**src/rtl/uart_mapped_fifo.sv**
```systemverilog
// Byte-bus UART peripheral: TX/RX FIFOs, 8N1 serialisers, programmable divisor,
// loopback and a prioritised level interrupt.
module uart_mapped_fifo #(
  parameter int TX_DEPTH     = 16,
  parameter int RX_DEPTH     = 16,
  parameter int DIV_WIDTH    = 16,
  parameter int RESET_DIV    = 433,
  parameter int RX_IRQ_LEVEL = 1
) (
  input  logic       clock,
  input  logic       reset,
  input  logic       cs,
  input  logic       rd,
  input  logic       wr,
  input  logic [2:0] addr,
  input  logic [7:0] in_data,
  output logic [7:0] out_data,
  input  logic       rx_in,
  output logic       tx_out,
  output logic       irq,
  output logic [2:0] irq_id,
  output logic [1:0] dbg_tx_state,
  output logic [1:0] dbg_rx_state
);
  localparam int TXA = $clog2(TX_DEPTH);
  localparam int RXA = $clog2(RX_DEPTH);
  localparam logic [TXA:0] TX_FULL_LVL = (TXA+1)'(TX_DEPTH);
  localparam logic [RXA:0] RX_FULL_LVL = (RXA+1)'(RX_DEPTH);
  localparam logic [RXA:0] RX_IRQ_LVL  = (RXA+1)'(RX_IRQ_LEVEL);

  typedef enum logic [1:0] {S_IDLE, S_START, S_DATA, S_STOP} ser_state_t;

  // Bus access: one operation per strobe assertion, fired on the first clock where
  // cs and either strobe are low (write wins); read data lands on out_data a clock later.
  logic access, access_q, fire, do_wr, do_rd;
  assign access = !cs && (!rd || !wr);
  assign fire   = access && !access_q;
  assign do_wr  = fire && !wr;
  assign do_rd  = fire && wr;

  logic [5:0]           ctrl;
  logic [DIV_WIDTH-1:0] div;
  logic [15:0]          div_ext;
  logic                 rx_ovr, frame_err, tx_ovf;
  assign div_ext = 16'(div);

  // TX FIFO
  logic [7:0]     tx_mem [TX_DEPTH];
  logic [TXA-1:0] tx_wp, tx_rp;
  logic [TXA:0]   tx_cnt;
  logic           tx_empty, tx_full, tx_push, tx_pop;
  // RX FIFO
  logic [7:0]     rx_mem [RX_DEPTH];
  logic [RXA-1:0] rx_wp, rx_rp;
  logic [RXA:0]   rx_cnt;
  logic           rx_empty, rx_full, rx_push, rx_pop;

  ser_state_t           tx_state, rx_state;
  logic                 tx_line;
  logic [DIV_WIDTH-1:0] tx_bcnt, tx_div;
  logic [2:0]           tx_bit;
  logic [7:0]           tx_shift;
  logic                 tx_bit_end, tx_busy;

  logic                 rx_sync1, rx_sync2, rx_line, rx_prev;
  logic [DIV_WIDTH-1:0] rx_bcnt, rx_div, rx_half;
  logic [2:0]           rx_bit;
  logic [7:0]           rx_shift;
  logic                 rx_stop_sample;
  logic [DIV_WIDTH:0]   half_full;
  logic [DIV_WIDTH-1:0] half_m1;

  assign tx_empty = (tx_cnt == '0);
  assign tx_full  = (tx_cnt == TX_FULL_LVL);
  assign rx_empty = (rx_cnt == '0);
  assign rx_full  = (rx_cnt == RX_FULL_LVL);
  assign tx_busy  = (tx_state != S_IDLE);

  assign tx_push = do_wr && (addr == 3'd0) && !tx_full;
  assign tx_pop  = (tx_state == S_IDLE) && ctrl[0] && !tx_empty;
  assign rx_stop_sample = (rx_state == S_STOP) && (rx_bcnt == rx_div);
  assign rx_push = rx_stop_sample && !rx_full;
  assign rx_pop  = do_rd && (addr == 3'd0) && !rx_empty;

  assign tx_out       = ctrl[2] ? 1'b1 : tx_line;
  assign rx_line      = ctrl[2] ? tx_line : rx_sync2;
  assign dbg_tx_state = tx_state;
  assign dbg_rx_state = rx_state;

  // Start-bit wait of (DIV+1)/2 clocks, stored as a terminal count.
  assign half_full = ({1'b0, div} + (DIV_WIDTH+1)'(1)) >> 1;
  assign half_m1   = (half_full == '0) ? '0 : DIV_WIDTH'(half_full - (DIV_WIDTH+1)'(1));

  always_ff @(posedge clock) begin
    if (tx_push) tx_mem[tx_wp] <= in_data;
    if (rx_push) rx_mem[rx_wp] <= rx_shift;
  end

  always_ff @(posedge clock) begin
    if (!reset) begin
      tx_wp <= '0; tx_rp <= '0; tx_cnt <= '0;
      rx_wp <= '0; rx_rp <= '0; rx_cnt <= '0;
    end else begin
      if (tx_push) tx_wp <= tx_wp + 1'b1;
      if (tx_pop)  tx_rp <= tx_rp + 1'b1;
      if (tx_push && !tx_pop)      tx_cnt <= tx_cnt + 1'b1;
      else if (!tx_push && tx_pop) tx_cnt <= tx_cnt - 1'b1;
      if (rx_push) rx_wp <= rx_wp + 1'b1;
      if (rx_pop)  rx_rp <= rx_rp + 1'b1;
      if (rx_push && !rx_pop)      rx_cnt <= rx_cnt + 1'b1;
      else if (!rx_push && rx_pop) rx_cnt <= rx_cnt - 1'b1;
    end
  end

  assign tx_bit_end = (tx_bcnt == tx_div);

  always_ff @(posedge clock) begin
    if (!reset) begin
      tx_state <= S_IDLE;
      tx_line  <= 1'b1;
      tx_bcnt  <= '0;
      tx_div   <= '0;
      tx_bit   <= '0;
      tx_shift <= '0;
    end else begin
      if (tx_state != S_IDLE) tx_bcnt <= tx_bit_end ? '0 : tx_bcnt + 1'b1;
      unique case (tx_state)
        S_IDLE: if (tx_pop) begin
          tx_shift <= tx_mem[tx_rp];
          tx_div   <= div;
          tx_bcnt  <= '0;
          tx_line  <= 1'b0;
          tx_state <= S_START;
        end
        S_START: if (tx_bit_end) begin
          tx_line  <= tx_shift[0];
          tx_bit   <= '0;
          tx_state <= S_DATA;
        end
        S_DATA: if (tx_bit_end) begin
          if (tx_bit == 3'd7) begin
            tx_line  <= 1'b1;
            tx_state <= S_STOP;
          end else begin
            tx_bit   <= tx_bit + 1'b1;
            tx_shift <= tx_shift >> 1;
            tx_line  <= tx_shift[1];
          end
        end
        S_STOP: if (tx_bit_end) tx_state <= S_IDLE;
        default: tx_state <= S_IDLE;
      endcase
    end
  end

  always_ff @(posedge clock) begin
    if (!reset) begin
      rx_sync1 <= 1'b1;
      rx_sync2 <= 1'b1;
      rx_prev  <= 1'b1;
      rx_state <= S_IDLE;
      rx_bcnt  <= '0;
      rx_div   <= '0;
      rx_half  <= '0;
      rx_bit   <= '0;
      rx_shift <= '0;
    end else begin
      rx_sync1 <= rx_in;
      rx_sync2 <= rx_sync1;
      rx_prev  <= rx_line;
      unique case (rx_state)
        S_IDLE: if (ctrl[1] && rx_prev && !rx_line) begin
          rx_div   <= div;
          rx_half  <= half_m1;
          rx_bcnt  <= '0;
          rx_state <= S_START;
        end
        S_START: begin
          if (rx_bcnt == rx_half) begin
            rx_bcnt  <= '0;
            rx_bit   <= '0;
            rx_state <= rx_line ? S_IDLE : S_DATA;
          end else rx_bcnt <= rx_bcnt + 1'b1;
        end
        S_DATA: begin
          if (rx_bcnt == rx_div) begin
            rx_bcnt  <= '0;
            rx_shift <= {rx_line, rx_shift[7:1]};
            rx_bit   <= rx_bit + 1'b1;
            if (rx_bit == 3'd7) rx_state <= S_STOP;
          end else rx_bcnt <= rx_bcnt + 1'b1;
        end
        S_STOP: begin
          if (rx_stop_sample) rx_state <= S_IDLE;
          else rx_bcnt <= rx_bcnt + 1'b1;
        end
        default: rx_state <= S_IDLE;
      endcase
    end
  end

  // Sticky flags: a new event in the same clock as a clear keeps the flag set.
  always_ff @(posedge clock) begin
    if (!reset) begin
      rx_ovr <= 1'b0; frame_err <= 1'b0; tx_ovf <= 1'b0;
    end else begin
      if (rx_stop_sample && rx_full) rx_ovr <= 1'b1;
      else if (do_wr && addr == 3'd5 && in_data[4]) rx_ovr <= 1'b0;
      if (rx_stop_sample && !rx_line) frame_err <= 1'b1;
      else if (do_wr && addr == 3'd5 && in_data[5]) frame_err <= 1'b0;
      if (do_wr && addr == 3'd0 && tx_full) tx_ovf <= 1'b1;
      else if (do_wr && addr == 3'd5 && in_data[7]) tx_ovf <= 1'b0;
    end
  end

  logic [7:0] status, rd_mux;
  logic       err_p, rx_p, tx_p;
  assign status = {tx_ovf, tx_busy, frame_err, rx_ovr, tx_full, tx_empty, rx_full, !rx_empty};
  assign err_p  = ctrl[5] && (rx_ovr || frame_err || tx_ovf);
  assign rx_p   = ctrl[3] && (rx_cnt >= RX_IRQ_LVL);
  assign tx_p   = ctrl[4] && tx_empty && !tx_busy;

  always_comb begin
    rd_mux = '0;
    unique case (addr)
      3'd0: rd_mux = rx_empty ? 8'h00 : rx_mem[rx_rp];
      3'd1: rd_mux = status;
      3'd2: rd_mux = {2'b00, ctrl};
      3'd3: rd_mux = div_ext[7:0];
      3'd4: rd_mux = div_ext[15:8];
      3'd5: rd_mux = {5'b0, irq_id};
      3'd6: rd_mux = 8'(rx_cnt);
      3'd7: rd_mux = 8'(tx_cnt);
      default: rd_mux = '0;
    endcase
  end

  always_ff @(posedge clock) begin
    if (!reset) begin
      access_q <= 1'b0;
      ctrl     <= '0;
      div      <= DIV_WIDTH'(RESET_DIV);
      out_data <= '0;
      irq      <= 1'b0;
      irq_id   <= '0;
    end else begin
      access_q <= access;
      if (do_wr) begin
        unique case (addr)
          3'd2: ctrl <= in_data[5:0];
          3'd3: div  <= DIV_WIDTH'({div_ext[15:8], in_data});
          3'd4: div  <= DIV_WIDTH'({in_data, div_ext[7:0]});
          default: ;
        endcase
      end
      if (do_rd) out_data <= rd_mux;
      irq    <= err_p || rx_p || tx_p;
      irq_id <= err_p ? 3'd1 : rx_p ? 3'd2 : tx_p ? 3'd3 : 3'd0;
    end
  end
endmodule

```
**config.mk**
```make
export PLATFORM = asap7
export DESIGN_NAME = uart_mapped_fifo
export DESIGN_NICKNAME = d
export VERILOG_FILES = /design/src/rtl/uart_mapped_fifo.sv
export SDC_FILE = /design/constraint.sdc
export NUM_CORES = 1
export LEC_CHECK = 0
export BUFFER_PORTS_ARGS = -buffer_cell BUFx3_ASAP7_75t_R
export CAP_MARGIN = 15
export CELL_PAD_IN_SITES_DETAIL_PLACEMENT = 1
export CELL_PAD_IN_SITES_GLOBAL_PLACEMENT = 1
export CORE_MARGIN = 1.5
export CORE_UTILIZATION = 45
export CORNER = BC
export DETAILED_ROUTE_END_ITERATION = 16
export PLACE_DENSITY = 0.72
export SLEW_MARGIN = 0
export SYNTH_ARGS = -nofsm -noshare
export SYNTH_HDL_FRONTEND = slang
export SYNTH_SLANG_ARGS = --single-unit
export TNS_END_PERCENT = 1
```
**constraint.sdc**
```tcl
# times in ps, capacitances in fF
create_clock -name clock -period 777 [get_ports clock]
set_clock_uncertainty 15 [all_clocks]
set_input_delay 38.85 -clock clock [delete_from_list [all_inputs] [get_ports clock]]
set_output_delay 38.85 -clock clock [all_outputs]
set_load 1 [all_outputs]
```
==> results of run 1 <==
==> worst max-delay path, delay by kind of cell, from the launching register on <==
family                    cells  cell delay, ps
xor gates and xnor gates      1              30
and+or+nand+nor               5             231
AOI/OAI and AO/OA             1              18
DFF                           1              65
==> worst paths after layout <==
path	startpoint	end	slack, ps	cells past startpoint
worst min-delay path	in_data[4]	tx_mem[1][4]	5	4
worst min register to register	rx_sync1	rx_sync2	16	1
worst max-delay path	rx_bcnt[9]	rx_mem[15][7]	382	7
worst max register to register	rx_bcnt[9]	rx_mem[15][7]	382	7
==> final cells by class <==
cell class / count / area [µm²] / share of cell area [%]
Multi-Input combinational cell: 1585 / 160.5 / 49.80
Sequential cell: 436 / 127.2 / 39.46
Inverter: 252 / 11.02 / 3.420
Clock buffer: 38 / 9.302 / 2.886
Tap cell: 243 / 7.086 / 2.198
Timing Repair Buffer: 83 / 6.911 / 2.144
Clock inverter: 3 / 0.2479 / 0.07690
Tie cell: 1 / 0.04374 / 0.01357
==> layer usage <==
metal	vias to the layer above	routed length [µm]	global-route usage, %
M7	-	0	0
M5	0	111	1.152
M4	76	425	1.198
M6	0	0	0
M2	12200	2933	23.19
M3	785	3618	20.51
M1	8109	-	-
==> through the flow <==
stage | hold slack, ps | setup WS (ps) | area (µm²)
6_report | 4.635 | 381.9 | 322.3
3_5_place_dp | 16.57 | 392.6 | 309.2
4_1_cts | 0.9212 | 396.4 | 321.9
3_3_place_gp | 16.28 | 393.6 | 309.2
2_1_floorplan | 15.38 | 465.5 | 316.2
5_1_grt | 1.116 | 379.0 | 322.3
==> cell families after synthesis <==
kind of cell	after synthesis
other cells	1
xor+xnor	75
buf+inv	455
fa+ha+maj	2
simple gates	868
flops	436
compound gates	640
==> synthesized netlist by cell type, types with 32 or more instances <==
master,n,area [µm²]
AND2x2,61,5.336
AND3x1,74,6.474
AO21x1,62,5.424
BUFx2,173,12.61
DFFHQNx1,436,127.1
INVx1,252,11.02
NAND2x1,468,40.94
NOR2x1,39,3.412
OA211x2,210,24.49
OA21x2,278,28.37
OR3x1,120,10.50
OR4x1,32,3.266
XNOR2x2,36,5.774
XOR2x2,36,5.774
==> sequential cells by signal (all words and copies together), names as in the netlist, 5 cells and up, named ones only <==
name / flops
rx_mem: 128
tx_mem: 128
div: 16
rx_bcnt: 16
rx_div: 16
tx_bcnt: 16
tx_div: 16
rx_half: 15
out_data: 8
rx_shift: 8
tx_shift: 8
ctrl: 6
rx_cnt: 5
tx_cnt: 5
==> report_power, final <==
part	switching, mW	total [mW]	leakage, nW	internal (mW)
logic	0.0938	0.184	157	0.0899
registers	0.0184	0.896	61.4	0.878
clock network	0.302	0.635	9.25	0.333
==> metrics.txt, run 1 <==
# TYPE chip_impl_metric gauge
chip_impl_info{name="outcome",value="complete, no violations"} 1
chip_impl_metric{name="final_period_demand_of_the_worst_path",unit="ps"} 395.1
chip_impl_metric{name="clk_pin_slew",unit="ps"} 15
chip_impl_info{name="mostFrequentLayoutCell",value="NAND2x1"} 1
chip_impl_metric{name="p_total",unit="mW"} 1.715
chip_impl_metric{name="num_antenna_cells",unit=""} 0
chip_impl_metric{name="synth_cell_types",unit=""} 41
chip_impl_info{name="path_cells",value="XOR2x1 > OR4x1 > OR5x1 > OR4x2 > OR5x1 > NAND2x1 > OA21x2"} 1
chip_impl_metric{name="grt_start_max_net_pins",unit=""} 121
chip_impl_metric{name="fp.dieArea",unit="µm²"} 870.5
chip_impl_metric{name="ant_nets",unit=""} 0
chip_impl_metric{name="chipWidth",unit="µm"} 29.51
chip_impl_metric{name="cpPeakStageDelay",unit="ps"} 82
chip_impl_metric{name="maxSlewViolCount",unit=""} 0
chip_impl_metric{name="detailroute.via_count",unit=""} 21170
chip_impl_metric{name="clk-insertion-delay-late",unit="ps"} 77
chip_impl_metric{name="avgSynthCellArea",unit="µm²"} 0.1276
chip_impl_metric{name="complex_gate_fraction_of_the_synthesized_area",unit="%"} 22.10
chip_impl_metric{name="post_synth_fa_ha_maj_area_fraction",unit="%"} 0.1291
chip_impl_metric{name="chipHeight",unit="µm"} 29.51
chip_impl_metric{name="synth-seq-area-share",unit="%"} 40.21
chip_impl_metric{name="cts.sinks",unit=""} 436
chip_impl_metric{name="area_overhead_of_the_layout_relative_to_synthesis",unit="%"} 1.951
chip_impl_info{name="tritoncts",value="done"} 1
chip_impl_metric{name="h-tree-depth",unit=""} 1
chip_impl_info{name="endpoint_kind",value="register"} 1
chip_impl_metric{name="timing.final.setup_violations",unit=""} 0
chip_impl_metric{name="cts-buffers-inserted",unit=""} 24
chip_impl_info{name="hold_class",value="input port to register"} 1
chip_impl_info{name="main_synth_ff_type",value="DFFHQNx1"} 1
chip_impl_metric{name="grt_pass1_vias",unit=""} 19290
chip_impl_metric{name="least_margin_pin_slew",unit="ps"} 251.9
chip_impl_metric{name="gr-usage-all-layers",unit="%"} 9.555
chip_impl_metric{name="post_layout_nonfiller_instances",unit=""} 2641
chip_impl_metric{name="timing.critical_path.required",unit="ps"} 827
chip_impl_info{name="critical-path-top-cell-by-count",value="OR5x1"} 1
chip_impl_info{name="clk_root_buffer_cell",value="BUFx8"} 1
chip_impl_metric{name="timing.slew.headroom",unit="%"} 21.30
chip_impl_metric{name="routedWlPerCell",unit="µm"} 2.684
chip_impl_metric{name="first_pass_iters",unit=""} 4
chip_impl_info{name="synth_comb_area_leader",value="simple AND/OR/NAND/NOR gates"} 1
chip_impl_metric{name="power_density",unit="nW/µm²"} 5322
chip_impl_metric{name="global_route_wire_length_before_repair",unit="mm"} 10.79
chip_impl_info{name="unrepaired_setup_endpoints_after_global_routing",value="false"} 1
chip_impl_metric{name="io_buffer_count",unit=""} 32
chip_impl_metric{name="floorplan.rows",unit=""} 97
chip_impl_metric{name="postSynth.asyncResetShare",unit="%"} 0
chip_impl_metric{name="post_synth_and_or_nand_nor_area_fraction",unit="%"} 24.73
chip_impl_metric{name="path_max_fanout",unit=""} 26
chip_impl_metric{name="effective_utilization_at_floorplan",unit="%"} 45.62
chip_impl_metric{name="drv_cap",unit=""} 0
chip_impl_metric{name="yosys_warnings",unit=""} 1
chip_impl_metric{name="gp_congestion",unit=""} 0.5805
chip_impl_metric{name="finalHoldViolCount",unit=""} 0
chip_impl_metric{name="totalWireLength",unit="mm"} 7.088
chip_impl_metric{name="core_region_area",unit="µm²"} 693.0
chip_impl_metric{name="irDropWorstVdd",unit="mV"} 3.448
chip_impl_metric{name="cts_setup_buffers",unit=""} 0
chip_impl_info{name="cp-start-kind",value="register"} 1
chip_impl_metric{name="utilization",unit="%"} 46.51
chip_impl_metric{name="postCtsResizedCells",unit=""} 0
chip_impl_metric{name="drive_above_1_share",unit="%"} 32.19
chip_impl_metric{name="syn_area",unit="µm²"} 316.2
chip_impl_metric{name="ios",unit=""} 34
chip_impl_metric{name="xor_and_xnor_fraction_of_the_mapped_netlist_area",unit="%"} 3.818
chip_impl_metric{name="gr-total-overflow",unit=""} 0
chip_impl_metric{name="synth_cells",unit=""} 2477
chip_impl_metric{name="achievable_clock_frequency",unit="MHz"} 2531
chip_impl_metric{name="drc",unit=""} 0
chip_impl_metric{name="number_of_fill_cells",unit=""} 4337
chip_impl_metric{name="route.detailed.vias_per_inst",unit=""} 8.017
chip_impl_info{name="mostFrequentLayoutCells",value="NAND2x1, DFFHQNx1, OA21x2, INVx1, OA211x2"} 1
chip_impl_metric{name="setup_tns_final",unit="ps"} 0
chip_impl_metric{name="nNetsFinal",unit=""} 2402
chip_impl_metric{name="post-place-cells",unit=""} 2555
chip_impl_info{name="crit_slowest_cell",value="OR5x1"} 1
chip_impl_metric{name="detailedRoute.firstIterationViolations",unit=""} 543
chip_impl_metric{name="min_period_over_period",unit="%"} 50.85
chip_impl_metric{name="syn_nets",unit=""} 2496
chip_impl_info{name="worstSetupPathType",value="register to register"} 1
chip_impl_metric{name="max-clock-path-buffers",unit=""} 3
chip_impl_metric{name="power_leakage",unit="nW"} 227.3
chip_impl_metric{name="place.detailed.hpwl",unit="mm"} 4.655
chip_impl_metric{name="timing.critical_path.arrival",unit="ps"} 445
chip_impl_metric{name="postCtsHoldBufs",unit=""} 43
chip_impl_metric{name="yosys_register_bits",unit=""} 436
(Power assumes the default switching activity.)
==> inputs of run 2 (changes only) <==
Clock period 777 ps to 397 ps, I/O delays scaled along.
==> metrics.txt, run 2 (synthesis gave the netlist of run 1 again) <==
# TYPE chip_impl_metric gauge
chip_impl_metric{name="fp.dieArea",unit="µm²"} 870.5
chip_impl_metric{name="postCtsResizedCells",unit=""} 0
chip_impl_metric{name="place_worst_setup_slack",unit="ps"} 24.70
chip_impl_metric{name="gr-total-overflow",unit=""} 0
chip_impl_metric{name="timing.critical_path.arrival",unit="ps"} 424
chip_impl_metric{name="detailroute.via_count",unit=""} 21040
chip_impl_metric{name="power_density",unit="nW/µm²"} 10670
chip_impl_metric{name="totalWireLength",unit="mm"} 6.956
chip_impl_info{name="worstSetupPathType",value="register to register"} 1
chip_impl_metric{name="achievable_clock_frequency",unit="MHz"} 2640
chip_impl_metric{name="setup_tns_final",unit="ps"} 0
chip_impl_metric{name="routedWlPerCell",unit="µm"} 2.599
chip_impl_info{name="min_delay_worst_endpoint",value="tx_mem[9][0]"} 1
chip_impl_metric{name="clk_pin_slew",unit="ps"} 22
chip_impl_metric{name="min_period_over_period",unit="%"} 95.40
chip_impl_metric{name="timing.critical_path.required",unit="ps"} 442
chip_impl_metric{name="detailedRoute.firstIterationViolations",unit=""} 494
chip_impl_metric{name="clk-insertion-delay-late",unit="ps"} 77
chip_impl_metric{name="num_antenna_cells",unit=""} 0
chip_impl_metric{name="final_period_demand_of_the_worst_path",unit="ps"} 378.7
chip_impl_metric{name="post-place-cells",unit=""} 2570
chip_impl_metric{name="setup_ws",unit="ps"} 18.26
chip_impl_metric{name="global_route_wire_length_before_repair",unit="mm"} 10.66
chip_impl_metric{name="rrSetupSlack",unit="ps"} 18
chip_impl_metric{name="place.detailed.hpwl",unit="mm"} 4.613
chip_impl_metric{name="ios",unit=""} 34
chip_impl_metric{name="chipHeight",unit="µm"} 29.51
chip_impl_metric{name="grt_use_m4",unit="%"} 1.114
chip_impl_metric{name="cts.sinks",unit=""} 436
chip_impl_metric{name="path_max_fanout",unit=""} 26
chip_impl_metric{name="area_overhead_of_the_layout_relative_to_synthesis",unit="%"} 3.191
chip_impl_metric{name="ant_nets",unit=""} 0
chip_impl_metric{name="route.detailed.vias_per_inst",unit=""} 7.861
chip_impl_metric{name="worstHoldPathCells",unit=""} 5
chip_impl_info{name="mostFrequentLayoutCell",value="NAND2x1"} 1
chip_impl_metric{name="area_used_by_sequential_logic_in_the_layout",unit="µm²"} 127.2
chip_impl_metric{name="timing.slew.headroom",unit="%"} 47.50
chip_impl_metric{name="chipWidth",unit="µm"} 29.51
chip_impl_info{name="largestRegisters",value="rx_mem: 128 flops, tx_mem: 128 flops"} 1
chip_impl_metric{name="drv_cap",unit=""} 0
chip_impl_metric{name="io_buffer_count",unit=""} 32
chip_impl_metric{name="multiInputGateArea",unit="µm²"} 160.5
chip_impl_metric{name="max-clock-path-buffers",unit=""} 3
chip_impl_info{name="hold_class",value="input port to register"} 1
chip_impl_metric{name="post-route-cell-area",unit="µm²"} 326.2
chip_impl_info{name="unrepaired_setup_endpoints_after_global_routing",value="false"} 1
chip_impl_metric{name="least_margin_pin_slew",unit="ps"} 168.0
chip_impl_metric{name="effective_utilization_at_floorplan",unit="%"} 45.62
chip_impl_info{name="critical_path.reg2reg.startpoint",value="rx_bcnt[10]"} 1
chip_impl_metric{name="reg2regPathDepth",unit=""} 7
chip_impl_info{name="grt_most_used_layer",value="M2"} 1
chip_impl_metric{name="drive_above_1_share",unit="%"} 33.17
chip_impl_info{name="worstHoldStart",value="in_data[0]"} 1
chip_impl_info{name="worst_r2r_endpoint",value="rx_mem[9][6]"} 1
chip_impl_info{name="critical_path.startpoint",value="rx_bcnt[10]"} 1
chip_impl_metric{name="first_pass_iters",unit=""} 4
chip_impl_metric{name="gr-usage-m2",unit="%"} 22.89
chip_impl_metric{name="gp_congestion",unit=""} 0.5766
chip_impl_metric{name="cts-buffers-inserted",unit=""} 24
chip_impl_metric{name="drc",unit=""} 0
chip_impl_metric{name="grtUsagem3",unit="%"} 19.99
chip_impl_info{name="cp-start-kind",value="register"} 1
chip_impl_metric{name="post_layout_nonfiller_instances",unit=""} 2676
chip_impl_metric{name="post_dp_cell_area",unit="µm²"} 310.7
chip_impl_metric{name="timing.final.setup_violations",unit=""} 0
chip_impl_metric{name="p_total",unit="mW"} 3.480
chip_impl_metric{name="h-tree-depth",unit=""} 1
chip_impl_metric{name="core_region_area",unit="µm²"} 693.0
chip_impl_info{name="clk_root_buffer_cell",value="BUFx8"} 1
chip_impl_metric{name="irDropWorstVdd",unit="mV"} 6.422
chip_impl_metric{name="nNetsFinal",unit=""} 2434
chip_impl_metric{name="power_leakage",unit="nW"} 231.8
chip_impl_info{name="mostFrequentLayoutCells",value="NAND2x1, DFFHQNx1, OA21x2, INVx1, OA211x2"} 1
chip_impl_info{name="tritoncts",value="done"} 1
chip_impl_metric{name="number_of_fill_cells",unit=""} 4377
chip_impl_metric{name="finalHoldViolCount",unit=""} 0
chip_impl_metric{name="floorplan.rows",unit=""} 97
chip_impl_metric{name="grt_pass1_vias",unit=""} 19600
chip_impl_info{name="endpoint_kind",value="register"} 1
chip_impl_metric{name="maxSlewViolCount",unit=""} 0
chip_impl_metric{name="grt_start_max_net_pins",unit=""} 67
chip_impl_metric{name="gr-usage-all-layers",unit="%"} 9.365
chip_impl_info{name="outcome",value="complete, no violations"} 1
-- run 2: metal layers --
metal  wire (µm)  up-vias
M7             0        -
M6             0        0
M5           105        0
M4           386       81
M3          3515      768
M2          2949    12010
M1             -     8175
-- run 2: layout make-up --
class	instances	area share, %
tie	1	0.01341
sequential	436	38.98
clock inverter	7	0.1698
multi-input combinational	1585	49.20
clock buffer	37	3.200
tap	243	2.172
inverter	252	3.379
timing repair buffer	115	2.878
-- run 2: worst max path at each step --
stage          depth (start not counted)       endpoint
3_3_place_gp                           7  rx_mem[15][4]
2_1_floorplan                         12      tx_cnt[3]
6_report                               7   rx_mem[9][6]
5_1_grt                                7  rx_mem[10][4]
4_1_cts                                7   rx_mem[8][4]
3_5_place_dp                           7  rx_mem[15][7]
-- run 2: repair_timing --
action	in CTS	in global routing
setup buffers	0	0
hold endpoints to repair	199	0
hold buffers	62	0
-- run 2: power breakdown --
group / total (mW) / internal, mW / switching [mW] / leakage, nW
Sequential: 1.75 / 1.72 / 0.0355 / 61.4
Clock: 1.37 / 0.756 / 0.610 / 10.8
Combinational: 0.362 / 0.179 / 0.184 / 160
Total: 3.48 / 2.65 / 0.829 / 232
-- run 2: per-stage QoR --
stage                     hold WS (ps)  util, %
after floorplan                  9.401        -
after global placement           16.28    44.84
after detailed placement         16.48    44.84
after CTS                        2.173    47.08
after global routing             3.768    47.08
final                            4.231    47.08
-- run 2: worst max-delay path, cell delays in order (launching register included) --
cell and delay [ps]:
DFFHQNx1 59, XOR2x1 27, OR4x1 29, OR5x1 41, OR4x2 63, OR4x1 74
NAND2x1 21, OA21x2 18
==> inputs of run 3 (changes only) <==
Settings changed: ABC_AREA set to 1, CTS_CLUSTER_DIAMETER set to 30.
==> metrics.txt, run 3 <==
# TYPE chip_impl_metric gauge
chip_impl_metric{name="timing.slew.headroom",unit="%"} 47.71
chip_impl_info{name="synth_comb_area_leader",value="compound AO/OA/AOI/OAI gates"} 1
chip_impl_info{name="largestRegisters",value="rx_mem: 128 flops, tx_mem: 128 flops"} 1
chip_impl_metric{name="achievable_clock_frequency",unit="MHz"} 3054
chip_impl_metric{name="synth-seq-area-share",unit="%"} 39.67
chip_impl_metric{name="grt_start_max_net_pins",unit=""} 66
chip_impl_metric{name="route.detailed.vias_per_inst",unit=""} 7.753
chip_impl_info{name="mostFrequentLayoutCell",value="AO21x1"} 1
chip_impl_info{name="clk_root_buffer_cell",value="BUFx8"} 1
chip_impl_metric{name="irDropWorstVdd",unit="mV"} 4.863
chip_impl_info{name="cp-start-kind",value="register"} 1
chip_impl_info{name="yosys-top-cells-area",value="DFFHQNx1, AO21x1, NAND2x1"} 1
chip_impl_metric{name="gr-usage-all-layers",unit="%"} 9.816
chip_impl_metric{name="avgSynthCellArea",unit="µm²"} 0.1261
chip_impl_info{name="tritoncts",value="done"} 1
chip_impl_metric{name="chipHeight",unit="µm"} 29.69
chip_impl_metric{name="detailroute.wirelength.m3",unit="mm"} 3.693
chip_impl_metric{name="post_synth_fa_ha_maj_area_fraction",unit="%"} 0.1274
chip_impl_metric{name="drc",unit=""} 0
chip_impl_metric{name="max-clock-path-buffers",unit=""} 3
chip_impl_metric{name="detailroute.via_count",unit=""} 21590
chip_impl_metric{name="finalHoldViolCount",unit=""} 0
chip_impl_metric{name="postCtsHoldBufs",unit=""} 61
chip_impl_metric{name="power_density",unit="nW/µm²"} 9613
chip_impl_metric{name="timing.critical_path.required",unit="ps"} 441
chip_impl_metric{name="nNetsFinal",unit=""} 2540
chip_impl_metric{name="effective_utilization_at_floorplan",unit="%"} 45.50
chip_impl_info{name="yosys.cell_count.top_type",value="AO21x1"} 1
chip_impl_metric{name="least_margin_pin_slew",unit="ps"} 167.3
chip_impl_info{name="ys_top_cells_by_count",value="AO21x1, DFFHQNx1, NAND2x1"} 1
chip_impl_metric{name="final_period_demand_of_the_worst_path",unit="ps"} 327.4
chip_impl_metric{name="syn_nets",unit=""} 2561
chip_impl_metric{name="grt_pass1_vias",unit=""} 20170
chip_impl_metric{name="cts_setup_buffers",unit=""} 0
chip_impl_metric{name="global_route_wire_length_before_repair",unit="mm"} 11.27
chip_impl_metric{name="totalWireLength",unit="mm"} 7.453
chip_impl_metric{name="h-tree-depth",unit=""} 1
chip_impl_metric{name="xor_and_xnor_fraction_of_the_mapped_netlist_area",unit="%"} 3.357
chip_impl_metric{name="setup_tns_final",unit="ps"} 0
chip_impl_metric{name="post_layout_nonfiller_instances",unit=""} 2785
chip_impl_metric{name="ant_nets",unit=""} 0
chip_impl_info{name="worstSetupPathType",value="register to register"} 1
chip_impl_metric{name="post_synth_and_or_nand_nor_area_fraction",unit="%"} 20.04
chip_impl_metric{name="core_region_area",unit="µm²"} 704.4
chip_impl_metric{name="synth_largest_type_area_fraction",unit="%"} 39.67
chip_impl_metric{name="yosys_warnings",unit=""} 1
chip_impl_metric{name="place.detailed.hpwl",unit="mm"} 5.107
chip_impl_metric{name="cts.sinks",unit=""} 436
chip_impl_metric{name="ios",unit=""} 34
chip_impl_metric{name="timing.critical_path.arrival",unit="ps"} 372
chip_impl_metric{name="detailedRoute.firstIterationViolations",unit=""} 399
chip_impl_metric{name="detailroute.wirelength.m4",unit="µm"} 493
chip_impl_info{name="synth_area_leader_cell",value="DFFHQNx1"} 1
chip_impl_metric{name="place_worst_setup_slack",unit="ps"} 83.01
chip_impl_metric{name="m2Wirelength",unit="mm"} 3.162
chip_impl_metric{name="chipWidth",unit="µm"} 29.69
chip_impl_metric{name="first_pass_iters",unit=""} 4
chip_impl_metric{name="setup_ws",unit="ps"} 69.55
chip_impl_info{name="dr.max_layer_used",value="M5"} 1
chip_impl_metric{name="io_buffer_count",unit=""} 32
chip_impl_metric{name="floorplan.rows",unit=""} 98
chip_impl_info{name="main_synth_ff_type",value="DFFHQNx1"} 1
chip_impl_metric{name="power_leakage",unit="nW"} 226.1
chip_impl_metric{name="fp.dieArea",unit="µm²"} 881.3
chip_impl_metric{name="gr-total-overflow",unit=""} 0
chip_impl_info{name="mostFrequentLayoutCells",value="AO21x1, DFFHQNx1, NAND2x1, INVx1, OA21x2"} 1
chip_impl_info{name="hold_class",value="input port to register"} 1
chip_impl_metric{name="cts-buffers-inserted",unit=""} 25
chip_impl_info{name="outcome",value="complete, no violations"} 1
chip_impl_metric{name="min_period_over_period",unit="%"} 82.48
chip_impl_metric{name="num_antenna_cells",unit=""} 0
chip_impl_metric{name="synth_cells",unit=""} 2542
chip_impl_metric{name="maxSlewViolCount",unit=""} 0
chip_impl_metric{name="utilization",unit="%"} 47.60
chip_impl_metric{name="clk-insertion-delay-late",unit="ps"} 76
chip_impl_metric{name="syn_area",unit="µm²"} 320.5
chip_impl_metric{name="drv_cap",unit=""} 0
chip_impl_metric{name="clk_pin_slew",unit="ps"} 14
chip_impl_metric{name="synth_cell_types",unit=""} 44
chip_impl_metric{name="postCtsResizedCells",unit=""} 0
chip_impl_metric{name="drive_above_1_share",unit="%"} 21.39
chip_impl_metric{name="gp_congestion",unit=""} 0.5942
chip_impl_metric{name="complex_gate_fraction_of_the_synthesized_area",unit="%"} 29.09
chip_impl_metric{name="yosys_register_bits",unit=""} 436
chip_impl_metric{name="post-place-cells",unit=""} 2679
chip_impl_info{name="unrepaired_setup_endpoints_after_global_routing",value="false"} 1
chip_impl_metric{name="area_overhead_of_the_layout_relative_to_synthesis",unit="%"} 4.613
chip_impl_metric{name="postSynth.asyncResetShare",unit="%"} 0
chip_impl_info{name="endpoint_kind",value="register"} 1
chip_impl_metric{name="routedWlPerCell",unit="µm"} 2.676
chip_impl_metric{name="timing.final.setup_violations",unit=""} 0
chip_impl_metric{name="path_max_fanout",unit=""} 14
-- run 3: cell types whose count changed after synthesis, moves of 21 or more --
| cell | previous run | this run |
|---|---|---|
| AO21x1 | 62 | 442 |
| AOI21x1 | 24 | 90 |
| BUFx2 | 173 | 136 |
| NAND2x1 | 468 | 326 |
| NAND2x2 | 0 | 25 |
| NOR2x1 | 39 | 139 |
| OA211x2 | 210 | 10 |
| OA21x2 | 278 | 201 |
| OAI21x1 | 19 | 131 |
| OR3x1 | 120 | 0 |
| OR4x1 | 32 | 7 |
| XNOR2x2 | 36 | 15 |
-- run 3: cell type report --
class | instances | area (µm²)
fillers | 4612 | 369.1
clock inverters | 6 | 0.9040
repair buffers | 114 | 9.375
clock buffers | 39 | 10.35
tie cells | 1 | 0.04374
well taps | 246 | 7.173
inverters | 265 | 11.66
multi-input cells | 1678 | 168.6
flip-flops and latches | 436 | 127.1
-- run 3: final timing paths --
path | startpoint | to | slack (ps) | cells past startpoint
setup reg to reg | div[4] | rx_half[0] | 70 | 12
hold / removal | reset | rx_half[5] | 7 | 5
hold reg to reg | rx_sync1 | rx_sync2 | 17 | 1
setup / recovery | div[4] | rx_half[0] | 70 | 12
-- run 3: routing by layer --
metal	vias up	track usage, %
M2	12370	24.49
M3	803	20.45
M6	0	0
M5	0	1.179
M4	86	1.313
M7	-	0
M1	8333	-
-- run 3: worst max-delay path, stage by stage, from the launching register on --
cell and delay [ps]:
DFFHQNx1 60, NOR2x2 24, NAND2x2 20, NOR3x2 20, NAND2x2 20, INVx3 9
NAND2x1 12, NAND2x1 14, NAND3x1 21, OAI21x1 13, NAND2x2 48, NAND2x1 14
AOI21x1 11
-- run 3: logic make-up (layout without fill, tap and decap cells) --
group	count (synthesis)	count (layout)
AND/OR/NAND/NOR	688	688
AO/OA/AOI/OAI	921	921
XOR/XNOR	67	67
flip-flops	436	436
adder cells (fa/ha/maj)	2	2
other	1	1
buffers and inverters	427	424
-- run 3: power breakdown --
group	internal (mW)	switching, mW
clock network	0.746	0.626
logic	0.0739	0.0929
registers	1.67	0.0126
-- run 3: per-stage QoR --
step,area (µm²),hold slack [ps],power (mW)
finish,335.3,6.558,3.223
global route,335.3,3.415,3.286
CTS,335.3,2.076,3.238
detailed placement,319.6,15.77,1.897
global placement,319.6,15.53,1.896
floorplan,320.5,10.09,1.871
